==> config.mk <==
export PLATFORM = ihp-sg13g2
export DESIGN_NAME = if_stage
export DESIGN_NICKNAME = d
export VERILOG_FILES = /design/src/rtl/cpu_pkg.sv /design/src/rtl/ifid_reg.sv /design/src/rtl/if_stage.sv
export SDC_FILE = /design/constraint.sdc
export NUM_CORES = 1
export LEC_CHECK = 0
export CAP_MARGIN = 0
export CORE_MARGIN = 25
export CORE_UTILIZATION = 45
export DETAILED_ROUTE_END_ITERATION = 12
export DONT_BUFFER_PORTS = 1
export PLACE_DENSITY = 0.62
export SYNTH_ARGS = -nofsm -noshare
export SYNTH_HDL_FRONTEND = slang
export SYNTH_HIERARCHICAL = 1
export SYNTH_SLANG_ARGS = --single-unit
==> constraint.sdc <==
create_clock -name clk -period 2.04 [get_ports clk]
set_input_delay 0.408 -clock clk [delete_from_list [all_inputs] [get_ports clk]]
set_output_delay 0.408 -clock clk [all_outputs]
set_load 0.05 [all_outputs]
==> src/rtl/cpu_pkg.sv <==
// Shared CPU definitions: word width, NOP encoding, default instruction
// memory size, fetch-stage state type and a fetch address check.
package cpu_pkg;

   localparam int WORD_W = 32;
   localparam logic [WORD_W-1:0] NOP_INSTR = 32'h0000_0000;
   localparam int DEF_IMEM_BYTES = 256;

   typedef enum logic [1:0] {
      BOOT  = 2'd0,
      FETCH = 2'd1,
      FAULT = 2'd2
   } if_state_t;

   // A fetch address is usable when it is word aligned and leaves room
   // for a full word below the end of instruction memory.
   function automatic logic fetch_addr_ok(input logic [WORD_W-1:0] addr,
                                          input logic [WORD_W-1:0] last_addr);
      return (addr[1:0] == 2'b00) && (addr <= last_addr);
   endfunction

endpackage

==> src/rtl/ifid_reg.sv <==
// Pipeline register between two stages. Bubble wins over load; with
// neither asserted the contents hold. A bubble clears the instruction and
// valid flag but keeps the pc fields so they still name the last slot.
module ifid_reg
   import cpu_pkg::*;
#(
   parameter int W = WORD_W
) (
   input  logic         clk,
   input  logic         rst_n,
   input  logic         load,
   input  logic         bubble,
   input  logic [W-1:0] instr_d,
   input  logic [W-1:0] pc_d,
   input  logic [W-1:0] pc4_d,
   output logic [W-1:0] instr_q,
   output logic [W-1:0] pc_q,
   output logic [W-1:0] pc4_q,
   output logic         valid_q
);

   // Stage register: bubble, load or hold.
   always_ff @(posedge clk or negedge rst_n) begin
      if (!rst_n) begin
         instr_q <= '0;
         pc_q    <= '0;
         pc4_q   <= '0;
         valid_q <= 1'b0;
      end else if (bubble) begin
         instr_q <= W'(NOP_INSTR);
         valid_q <= 1'b0;
      end else if (load) begin
         instr_q <= instr_d;
         pc_q    <= pc_d;
         pc4_q   <= pc4_d;
         valid_q <= 1'b1;
      end
   end

endmodule

==> src/rtl/if_stage.sv <==
// Instruction fetch stage: owns the PC, addresses the instruction RAM,
// captures the returned word into IF/ID, and halts with a sticky fault on
// a misaligned or out-of-range fetch target.
module if_stage
   import cpu_pkg::*;
#(
   parameter logic [31:0] RESET_PC   = 32'h0000_0000,
   parameter int          IMEM_BYTES = DEF_IMEM_BYTES
) (
   input  logic        clk,
   input  logic        rst_n,
   input  logic        stall,
   input  logic        branch_taken,
   input  logic [31:0] branch_target,
   input  logic        flush,
   output logic        imem_en,
   output logic [31:0] imem_addr,
   input  logic [31:0] imem_data,
   output logic [31:0] ifid_instr,
   output logic [31:0] ifid_pc,
   output logic [31:0] ifid_pc4,
   output logic        ifid_valid,
   output logic        fault,
   output logic [31:0] fault_pc
);

   // Highest address from which a whole word can still be fetched.
   localparam logic [31:0] LAST_ADDR = 32'(IMEM_BYTES - 4);

   if_state_t   state_reg, state_next;
   logic [31:0] pc_reg, pc_next;
   logic        fault_reg, fault_next;
   logic [31:0] fault_pc_reg, fault_pc_next;
   logic [31:0] pc_seq;
   logic        ifid_load, ifid_bubble;

   assign pc_seq = pc_reg + 32'd4;

   // State, PC and fault capture registers.
   always_ff @(posedge clk or negedge rst_n) begin
      if (!rst_n) begin
         state_reg    <= BOOT;
         pc_reg       <= RESET_PC;
         fault_reg    <= 1'b0;
         fault_pc_reg <= '0;
      end else begin
         state_reg    <= state_next;
         pc_reg       <= pc_next;
         fault_reg    <= fault_next;
         fault_pc_reg <= fault_pc_next;
      end
   end

   // Next-state, next-PC and IF/ID control; branch beats flush beats stall.
   always_comb begin
      state_next    = state_reg;
      pc_next       = pc_reg;
      fault_next    = fault_reg;
      fault_pc_next = fault_pc_reg;
      ifid_load     = 1'b0;
      ifid_bubble   = 1'b0;
      case (state_reg)
         BOOT: begin
            ifid_bubble = 1'b1;
            state_next  = FETCH;
         end
         FETCH: begin
            if (branch_taken) begin
               ifid_bubble = 1'b1;
               if (fetch_addr_ok(branch_target, LAST_ADDR)) begin
                  pc_next = branch_target;
               end else begin
                  state_next    = FAULT;
                  fault_next    = 1'b1;
                  fault_pc_next = branch_target;
               end
            end else if (flush || !stall) begin
               // A flush squashes the captured word but the PC still
               // advances unless the hazard unit is holding it.
               ifid_bubble = flush;
               ifid_load   = !flush;
               if (!stall) begin
                  if (pc_seq > LAST_ADDR) begin
                     // Word at pc is still delivered; the overrun address
                     // is reported and the PC stays on the last word.
                     state_next    = FAULT;
                     fault_next    = 1'b1;
                     fault_pc_next = pc_seq;
                  end else begin
                     pc_next = pc_seq;
                  end
               end
            end
         end
         FAULT: begin
            ifid_bubble = 1'b1;
         end
         default: begin
            ifid_bubble = 1'b1;
            state_next  = FAULT;
         end
      endcase
   end

   // RAM is only read in FETCH when not stalled; rst_n gates it directly
   // so the enable falls the moment reset is asserted.
   assign imem_en   = rst_n && (state_reg == FETCH) && !stall;
   assign imem_addr = {pc_reg[31:2], 2'b00};
   assign fault     = fault_reg;
   assign fault_pc  = fault_pc_reg;

   ifid_reg #(.W(WORD_W)) u_ifid (
      .clk     (clk),
      .rst_n   (rst_n),
      .load    (ifid_load),
      .bubble  (ifid_bubble),
      .instr_d (imem_data),
      .pc_d    (pc_reg),
      .pc4_d   (pc_seq),
      .instr_q (ifid_instr),
      .pc_q    (ifid_pc),
      .pc4_q   (ifid_pc4),
      .valid_q (ifid_valid)
   );

endmodule
==> flow_summary.toml, run 1 <==
[setup_path]
critPathCapture = "fault_pc[14]"
cpPeakStageDelay_ns = 0.30
rr_endpoint = "fault_pc[14]"
regToRegStartpoint = "pc_reg[3]"
path_max_fanout = 5
path_class = "register to register"
cp-end-kind = "register"
path_cells = "buf_1, and4_1, nand2_1, nor2_1, nand4_1, xnor2_1, mux2_1, mux2_1"
rrSetupSlack_ns = 0.12
setup.worst_path.start_class = "register"
reg2reg_depth = 8
slowest_stage = "buf_1"
path_common_cell = "mux2_1"
critPathLaunch = "pc_reg[3]"
required_ns = 2.29
crit_arrival_ns = 2.17

[routing]
vias = 4939
drt-initial-drc-count = 223
avgViaCountPerCell = 6.97
first_pass_iters = 5
antenna_left = 0
finalWirelength_um = 31300
wl_per_cell_um = 44.2
drcViolationCount = 0

[timing]
clock_skew_ns = 0.00497
maxSlewHeadroom_pct = 84.6
fmax_ghz = 0.521
slew_viol_final = 0
fin_tns_setup_ns = 0
tightest_slew_ns = 0.386
timing.final.hold_violations = 0
rsz0062_at_grt = "no"
drv_fanout = 1
timing.final.crit_share_pct = 94.0
hold_slack_ns = 0.144
setup_viol = 0
min_period_ns = 1.92

[clock_tree]
clk_latency_ns = 0.37
cts_root_buf = "buf_8"
clock_sinks = 164
htreeDepth = 5
numCtsBuffers = 49
hold_buffers = 0
cts_tree = "built"
clockBufferDepth = 3
clk_pin_slew_ns = 0.03

[floorplan]
die_w_um = 226
tapCellCount = 0
start_util_pct = 45.8
die_area_um2 = 51200
io_pins = 232
die_h_um = 226
row_count = 46
coreArea_um2 = 30500

[power_and_ir_drop]
p_sw_mw = 1.41
p_sw_share_pct = 16.9
power.leakage_nw = 1060
p_comb_share_pct = 1.6
p_seq_share_pct = 58.0
clockPowerShare_pct = 40.4
power.density_nw_per_um2 = 546
ir_worst_vdd_mv = 7.31
p_int_mw = 6.95

[cells_and_area]
final_common_cell = "dfrbpq_1"
final_core_util_pct = 50.1
area_growth_pct = 9.47
most-common-layout-cells = "dfrbpq_1, mux2_1, buf_1"
design_area_um2 = 15300
n_antenna_cell = 0
nets = 776
drive_gt1_share_pct = 9.59

[grt]
grt.overflow.total = 0
antenna_found_initial = 0
grt_pass1_wl_um = 44800
grt_usage_pct = 8.02
grt_pass1_vias = 5237
grt_max_degree = 166

[run_status]
violations = "max-fanout violations"
status = "complete, but fails checks"

[logic_synthesis]
netlist_area_um2 = 14000
syn_inst = 635
yosysSeqAreaShare_pct = 57.4
synth_mux_area_share_pct = 16.9
yosysUniqueCellTypes = 32
synth_comb_area_leader = "multiplexers"
synth-xor-area-share_pct = 3.11
syn_area_per_cell_um2 = 22.0
ys.flop_type = "dfrbpq_1"
ys.warnings.count = 4
synthSimpleGateAreaFrac_pct = 11.9
synth_seq_cells = 164
synth_compound_area_share_pct = 3.92

[placement]
portBuffers = 0
place_area_um2 = 13700
place_hpwl_um = 24700
gp_congestion = 0.584

[min_path]
hold_class = "primary input to register"

[job]
drv_cap = 0
==> cell usage after synthesis (8+ instances only) <==
master    number  share of area [%]
dfrbpq_1     164                 57
mux2_1       129                 17
nand2_1       46                2.4
buf_1         42                2.2
a21oi_1       38                2.5
nand2b_1      35                2.3
and2_1        29                1.9
xnor2_1       24                2.5
nor2_1        15               0.78
nand4_1       14                1.1
nand3_1       13               0.84
buf_2         10               0.65
nor4_1        10               0.78
buf_16         9                2.9
a21o_1         8               0.73
==> how the worst min path moves through the flow <==
stage | start | end | slack, ns | cells after the start
after detailed placement | state_reg[1] | state_reg[0] | 0.26 | 1
after global placement | state_reg[1] | state_reg[0] | 0.24 | 1
after global routing | imem_data[24] | u_ifid/instr_q[24] | 0.11 | 2
after floorplan | state_reg[1] | state_reg[0] | 0.24 | 1
after CTS | imem_data[22] | u_ifid/instr_q[22] | 0.12 | 2
final | imem_data[22] | u_ifid/instr_q[22] | 0.14 | 2
==> logic make-up after synthesis <==
group,count (synthesis)
AND/OR/NAND/NOR,183
flip-flops,164
multiplexers,130
buffers and inverters,72
AO/OA/AOI/OAI,55
XOR/XNOR,30
other,1
==> per-layer routing <==
metal / track usage (%) / up-vias / routed length, µm
Metal1: - / 2446 / -
Metal2: 19.2 / 2428 / 16400
Metal3: 13.5 / 61 / 14700
Metal4: 0 / 4 / 197
Metal5: 0 / - / 8
==> timing repair <==
action	CTS	global route
gates resized for setup	0	8
setup buffers	0	3
setup endpoints to repair	0	49
==> layout make-up <==
type | instances | area (µm²)
fillers | 1622 | 15200
clock inverters | 4 | 21.8
inverters | 7 | 38.1
multi-input cells | 398 | 5010
tie cells | 2 | 14.5
repair buffers | 85 | 689
clock buffers | 49 | 1500
flip-flops and latches | 164 | 8030
==> power groups by stage <==
stage | logic (mW) | clock network, mW | registers, mW
final | 0.130 | 3.38 | 4.85
after global routing | 0.141 | 3.56 | 4.87
after floorplan | 0.119 | 0 | 4.83
after detailed placement | 0.130 | 0 | 4.89
after global placement | 0.126 | 0 | 4.89
after CTS | 0.129 | 3.41 | 4.86
==> critical path: cells and delay by family (launching register included) <==
family / cells / cell delay, ns
muxes: 2 / 0.26
xor gates and xnor gates: 1 / 0.16
and+or+nand+nor: 4 / 0.86
buffers and inverters: 1 / 0.30
DFF: 1 / 0.22
==> stage by stage <==
step                      std cells  worst slack (ns)  power, mW
after floorplan                 636             0.215       4.95
after global placement          653            0.0629       5.02
after detailed placement        653            0.0545       5.02
after CTS                       706            0.0235       8.40
after global routing            709          0.000877       8.57
final                           709             0.122       8.36
Note: power is estimated with default switching activity, not from simulation.
==> run 2: changes to the inputs <==
Settings changed: CORE_UTILIZATION 45 to 62, PLACE_DENSITY 0.62 to 0.82.
==> run 2 against run 1 <==
  * The run still ends with max-fanout violations unresolved
  * Non-clock buffer count increased by 4
  * Critical path depth increased by 2
  * Sequential power about the same
  * Design area increased by 0.37%
  * Flip-flop and latch count unchanged
  * Utilization increased by 19 points
  * Fmax decreased by 3.7%
  * Critical endpoint is now fault_pc[11]
  * Largest cell class unchanged
  * Largest power group unchanged
  * Highest routed layer is now Metal4
==> flow_summary.toml, run 2 (same netlist as run 1, synthesis figures left out) <==
[run_status]
status = "complete, but fails checks"
violations = "max-fanout violations"

[grt]
antenna_found_initial = 0
grt_pass1_wl_um = 43600
grt_pass1_vias = 5160
grt_max_degree = 166
grt_usage_pct = 10.0
grt.overflow.total = 0

[clock_tree]
clock_sinks = 164
clk_latency_ns = 0.37
numCtsBuffers = 49
hold_buffers = 0
cts_root_buf = "buf_8"
clk_pin_slew_ns = 0.03
cts_tree = "built"
htreeDepth = 5
clockBufferDepth = 3

[timing]
timing.final.crit_share_pct = 97.6
clock_skew_ns = 0.0116
min_period_ns = 1.99
slew_viol_final = 0
drv_fanout = 1
setup_viol = 0
tightest_slew_ns = 0.375
timing.final.hold_violations = 0
setup_slack_ns = 0.0482
maxSlewHeadroom_pct = 85.0
fin_tns_setup_ns = 0
fmax_ghz = 0.502

[cells_and_area]
nets = 780
register_area_um2 = 8030
most-common-layout-cells = "dfrbpq_1, mux2_1, buf_1"
multi_input_area_um2 = 5020
area_growth_pct = 9.87
drive_gt1_share_pct = 10.8
final_core_util_pct = 69.6
final_common_cell = "dfrbpq_1"
instances_no_fill = 713
design_area_um2 = 15400
n_antenna_cell = 0
n_fill_cell = 862

[floorplan]
die_w_um = 200
die_h_um = 200
io_pins = 232
tapCellCount = 0
start_util_pct = 63.4
row_count = 39
die_area_um2 = 40100
coreArea_um2 = 22100

[setup_path]
slowest_stage = "a221oi_1"
cp.buffers_inverters = 3
path_cells = "nand4_1, nor4_2, buf_8, nand4_1, a221oi_1, nand3_1, nand3_1, buf_8, buf_2, mux2_1"
path_class = "register to register"
cp-end-kind = "register"
path_max_fanout = 8
required_ns = 2.29
crit_arrival_ns = 2.24
setup.worst_path.start_class = "register"
path_delay_family = "simple AND/OR/NAND/NOR gates"
cpPeakStageDelay_ns = 0.26

[min_path]
hold_class = "primary input to register"

[power_and_ir_drop]
ir_worst_vdd_mv = 31.3
power.density_nw_per_um2 = 544
power.leakage_nw = 550

[routing]
dr_wl_metal3_um = 13400
wl_per_cell_um = 42.7
drt-initial-drc-count = 265
antenna_left = 0
drcViolationCount = 0
first_pass_iters = 4
vias = 5000
drt-metal2-wl_um = 16000
wl_metal4_um = 997
avgViaCountPerCell = 7.01
finalWirelength_um = 30400

[placement]
placedCellCount = 649
portBuffers = 0
place_hpwl_um = 23700
pre_cts_ws_ns = -0.0128
place_area_um2 = 13700
gp_congestion = 0.586

[job]
drv_cap = 0
## run 2: changes by cell type in the layout (fill, tap and decap cells not counted)
| cell | change |
|---|---|
| buf_2 | +8 |
| nand2_1 | -1 |
| buf_8 | +1 |
| buf_1 | -4 |
| buf_4 | -1 |
| nand2_2 | +1 |
## run 2: power by group
part,internal [mW],switching (mW),total [mW]
Combinational,0.0925,0.0416,0.134
Sequential,4.53,0.320,4.85
Clock,2.33,1.05,3.38
## run 2: metal layers
layer | track usage [%] | up-vias | part of all wire [%]
Metal1 | - | 2459 | -
Metal2 | 25.4 | 2431 | 53
Metal4 | 0.291 | 0 | 3.3
Metal5 | 0 | - | 0
Metal3 | 15.5 | 110 | 44
## run 2: cell type report
| cell class | count | share of cell area [%] |
|---|---|---|
| clock buffers | 49 | 9.79 |
| clock inverters | 4 | 0.142 |
| inverters | 7 | 0.248 |
| multi-input cells | 398 | 32.6 |
| flip-flops and latches | 164 | 52.3 |
| tie cells | 2 | 0.0944 |
| repair buffers | 89 | 4.83 |
## run 2: worst paths after layout
check	start	to	slack [ns]	cells past startpoint
setup / recovery	pc_reg[8]	fault_pc[11]	0.05	10
hold / removal	imem_data[20]	u_ifid/instr_q[20]	0.15	2
setup reg to reg	pc_reg[8]	fault_pc[11]	0.05	10
hold reg to reg	state_reg[1]	state_reg[0]	0.27	1
max in group asynchronous	rst_n	u_ifid/instr_q[11]	1.79	0
min in group asynchronous	rst_n	u_ifid/pc_q[13]	0.17	0
## run 2: what timing repair did
item                       CTS  global route
gates resized for setup      2            13
pin swaps                    1             6
setup endpoints to repair   41            48
hold endpoints to repair     0             0
setup buffers                1            10
## run 2: through the flow
stage / power [mW] / hold WS, ns
2_1_floorplan: 4.95 / 0.235
3_5_place_dp: 5.02 / 0.266
5_1_grt: 8.55 / 0.118
3_3_place_gp: 5.01 / 0.244
6_report: 8.36 / 0.148
4_1_cts: 8.38 / 0.123
==> run 3: changes to the inputs <==
Settings changed: ABC_AREA set to 1.
==> run 3 against run 2 <==
  * The flow finishes with violations (max-fanout violations, negative setup slack)
  * Hold slack worse by 0.0048 ns
  * Clock power about the same
  * Worst setup slack worse by 0.40 ns
  * Utilization up 6.5 points
  * Register-to-register slack worse by 0.40 ns
  * Count of clock-buffer cells in the layout up 1
  * Synthesized area up 5.5%
  * Clock skew down 0.0040 ns
  * Flip-flop and latch count unchanged
  * Synthesized cell count up 50%
  * Critical path type unchanged
  * Largest power group unchanged
  * Highest routed layer is now Metal5
==> flow_summary.toml, run 3 <==
[timing]
setup_viol = 68
timing.final.hold_violations = 0
maxSlewHeadroom_pct = 85.6
drv_fanout = 1
timing.final.crit_share_pct = 117
rsz0062_at_grt = "yes"
fin_tns_setup_ns = -20.08
tightest_slew_ns = 0.362
min_period_ns = 2.39
clock_skew_ns = 0.00758
setup_slack_ns = -0.351
slew_viol_final = 0
fmax_ghz = 0.418

[power_and_ir_drop]
p_comb_share_pct = 2.6
ir_worst_vdd_mv = 10.3
p_sw_share_pct = 19.2
clockPowerShare_pct = 39.1
p_seq_share_pct = 58.3
p_int_mw = 7.02
power.leakage_nw = 489
power.density_nw_per_um2 = 492
p_sw_mw = 1.67

[logic_synthesis]
ys.warnings.count = 4
synth_seq_cells = 164
synth_top_area_share_pct = 54.4
synth.most_common_cell = "nand2_1"
yosysUniqueCellTypes = 29
ys.flop_type = "dfrbpq_1"
syn_inst = 950
syn_area_per_cell_um2 = 15.5
yosysSeqAreaShare_pct = 54.4
yosysTopAreaCell = "dfrbpq_1"
synth_area_leaders = "dfrbpq_1, nand2_1, nand3_1, nand4_1, buf_1"
synth_common_cells = "nand2_1, dfrbpq_1, nand3_1"
netlist_area_um2 = 14800

[routing]
avgViaCountPerCell = 6.33
wl_per_cell_um = 31.6
vias = 7051
drcViolationCount = 0
finalWirelength_um = 35200
drt-initial-drc-count = 496
drt-metal2-wl_um = 17400
antenna_left = 0
wl_metal4_um = 2120
dr_wl_metal3_um = 15700
first_pass_iters = 5

[cells_and_area]
final_common_cell = "nand2_1"
drive_gt1_share_pct = 20.8
n_antenna_cell = 0
area_growth_pct = 19.7
most-common-layout-cells = "nand2_1, dfrbpq_1, buf_1"
instances_no_fill = 1114
final_core_util_pct = 76.1
nets = 1180

[setup_path]
cp-end-kind = "register"
path_max_fanout = 8
setup.worst_path.start_class = "register"
required_ns = 2.29
path_class = "register to register"
crit_arrival_ns = 2.64

[grt]
antenna_found_initial = 0
grt.overflow.total = 0
grt_usage_pct = 11.1
grt_pass1_vias = 6905
grt_pass1_wl_um = 52100
grt_max_degree = 166

[floorplan]
row_count = 40
die_h_um = 204
die_area_um2 = 41700
io_pins = 232
start_util_pct = 63.6
die_w_um = 204
coreArea_um2 = 23200
tapCellCount = 0

[run_status]
status = "complete, but fails checks"
violations = "max-fanout violations, negative setup slack"

[clock_tree]
clk_latency_ns = 0.37
numCtsBuffers = 49
cts_root_buf = "buf_8"
cts_tree = "built"
clockBufferDepth = 3
htreeDepth = 5
clk_pin_slew_ns = 0.03
clock_sinks = 164

[min_path]
hold_class = "primary input to register"

[placement]
gp_congestion = 0.613
portBuffers = 0
place_hpwl_um = 27000
placedCellCount = 1039

[job]
drv_cap = 0
## run 3: cell types whose count changed after synthesis, moves of 38 or more
cell,previous run,this run
nand2_1,46,290
mux2_1,129,7
nand3_1,13,106
inv_1,7,70
nor2_1,15,57
nand2_2,0,38
## run 3: logic make-up after synthesis
| family | count (synthesis) | share of synthesized area (%) |
|---|---|---|
| buffers and inverters | 162 | 9.23 |
| muxes | 7 | 0.860 |
| DFF | 164 | 54.4 |
| xor gates and xnor gates | 10 | 0.983 |
| other | 1 | 0.0492 |
| and+or+nand+nor | 564 | 31.8 |
| AOI/OAI and AO/OA | 42 | 2.62 |
## run 3: layout make-up
class                           count  area, µm²
Multi-Input combinational cell    623       5680
Fill cell                         938       5560
Clock buffer                       50       1510
Sequential cell                   164       8040
Timing Repair Buffer              200       2000
Inverter                           71        394
Clock inverter                      4       21.8
Tie cell                            2       14.5
## run 3: path summary, 6_finish.rpt
path                               start                 end  slack, ns  cells past startpoint
setup reg to reg               pc_reg[3]         fault_pc[0]      -0.35                     23
max in group asynchronous          rst_n  u_ifid/instr_q[27]       1.76                      0
hold reg to reg             state_reg[1]        state_reg[0]       0.28                      1
hold / removal             imem_data[28]  u_ifid/instr_q[28]       0.14                      2
setup / recovery               pc_reg[3]         fault_pc[0]      -0.35                     23
min in group asynchronous          rst_n         fault_pc[3]       0.15                      0
## run 3: what timing repair did
action	CTS	global route
pin swaps	27	21
setup buffers	21	5
gates cloned	0	0
hold buffers	0	0
resized for setup	58	57
endpoints found under the setup margin	67	75
## run 3: critical path, cell delays in order, from the launching register on
cell	delay, ns
dfrbpq_1	0.18
buf_1	0.08
nand3_1	0.12
nor3_2	0.14
nand4_1	0.16
nor3_2	0.14
nand4_1	0.17
nor3_2	0.17
buf_1	0.12
nand2_2	0.06
buf_2	0.10
nand2_2	0.03
nand2_2	0.08
nand2_2	0.04
nor2_2	0.03
nand2_2	0.03
nor2_2	0.05
nand2_2	0.04
buf_1	0.07
nand4_1	0.13
buf_8	0.15
buf_16	0.09
nand2_2	0.03
nand2_2	0.05
## run 3: power by group through the flow
stage	combinational, mW	clock (mW)	sequential (mW)
after floorplan	0.153	0	5.02
after global placement	0.172	0	5.09
after detailed placement	0.187	0	5.09
after CTS	0.202	3.42	5.07
after global routing	0.251	3.58	5.08
final	0.226	3.40	5.06
## run 3: metrics by stage
stage / setup slack (ns) / hold WS (ns) / total power [mW] / area (µm²)
floorplan: -0.103 / 0.237 / 5.18 / 14800
global placement: -0.182 / 0.251 / 5.26 / 15400
detailed placement: -0.283 / 0.252 / 5.28 / 15400
CTS: -0.252 / 0.106 / 8.69 / 17300
global route: -0.557 / 0.118 / 8.92 / 17700
finish: -0.351 / 0.144 / 8.69 / 17700
## run 3: per-layer routing
layer / track usage (%) / vias up / share of wire (%)
Metal5: 0 / - / 0.011
Metal4: 0.968 / 2 / 6.0
Metal3: 17.5 / 281 / 44
Metal2: 26.9 / 3283 / 50
Metal1: - / 3485 / -
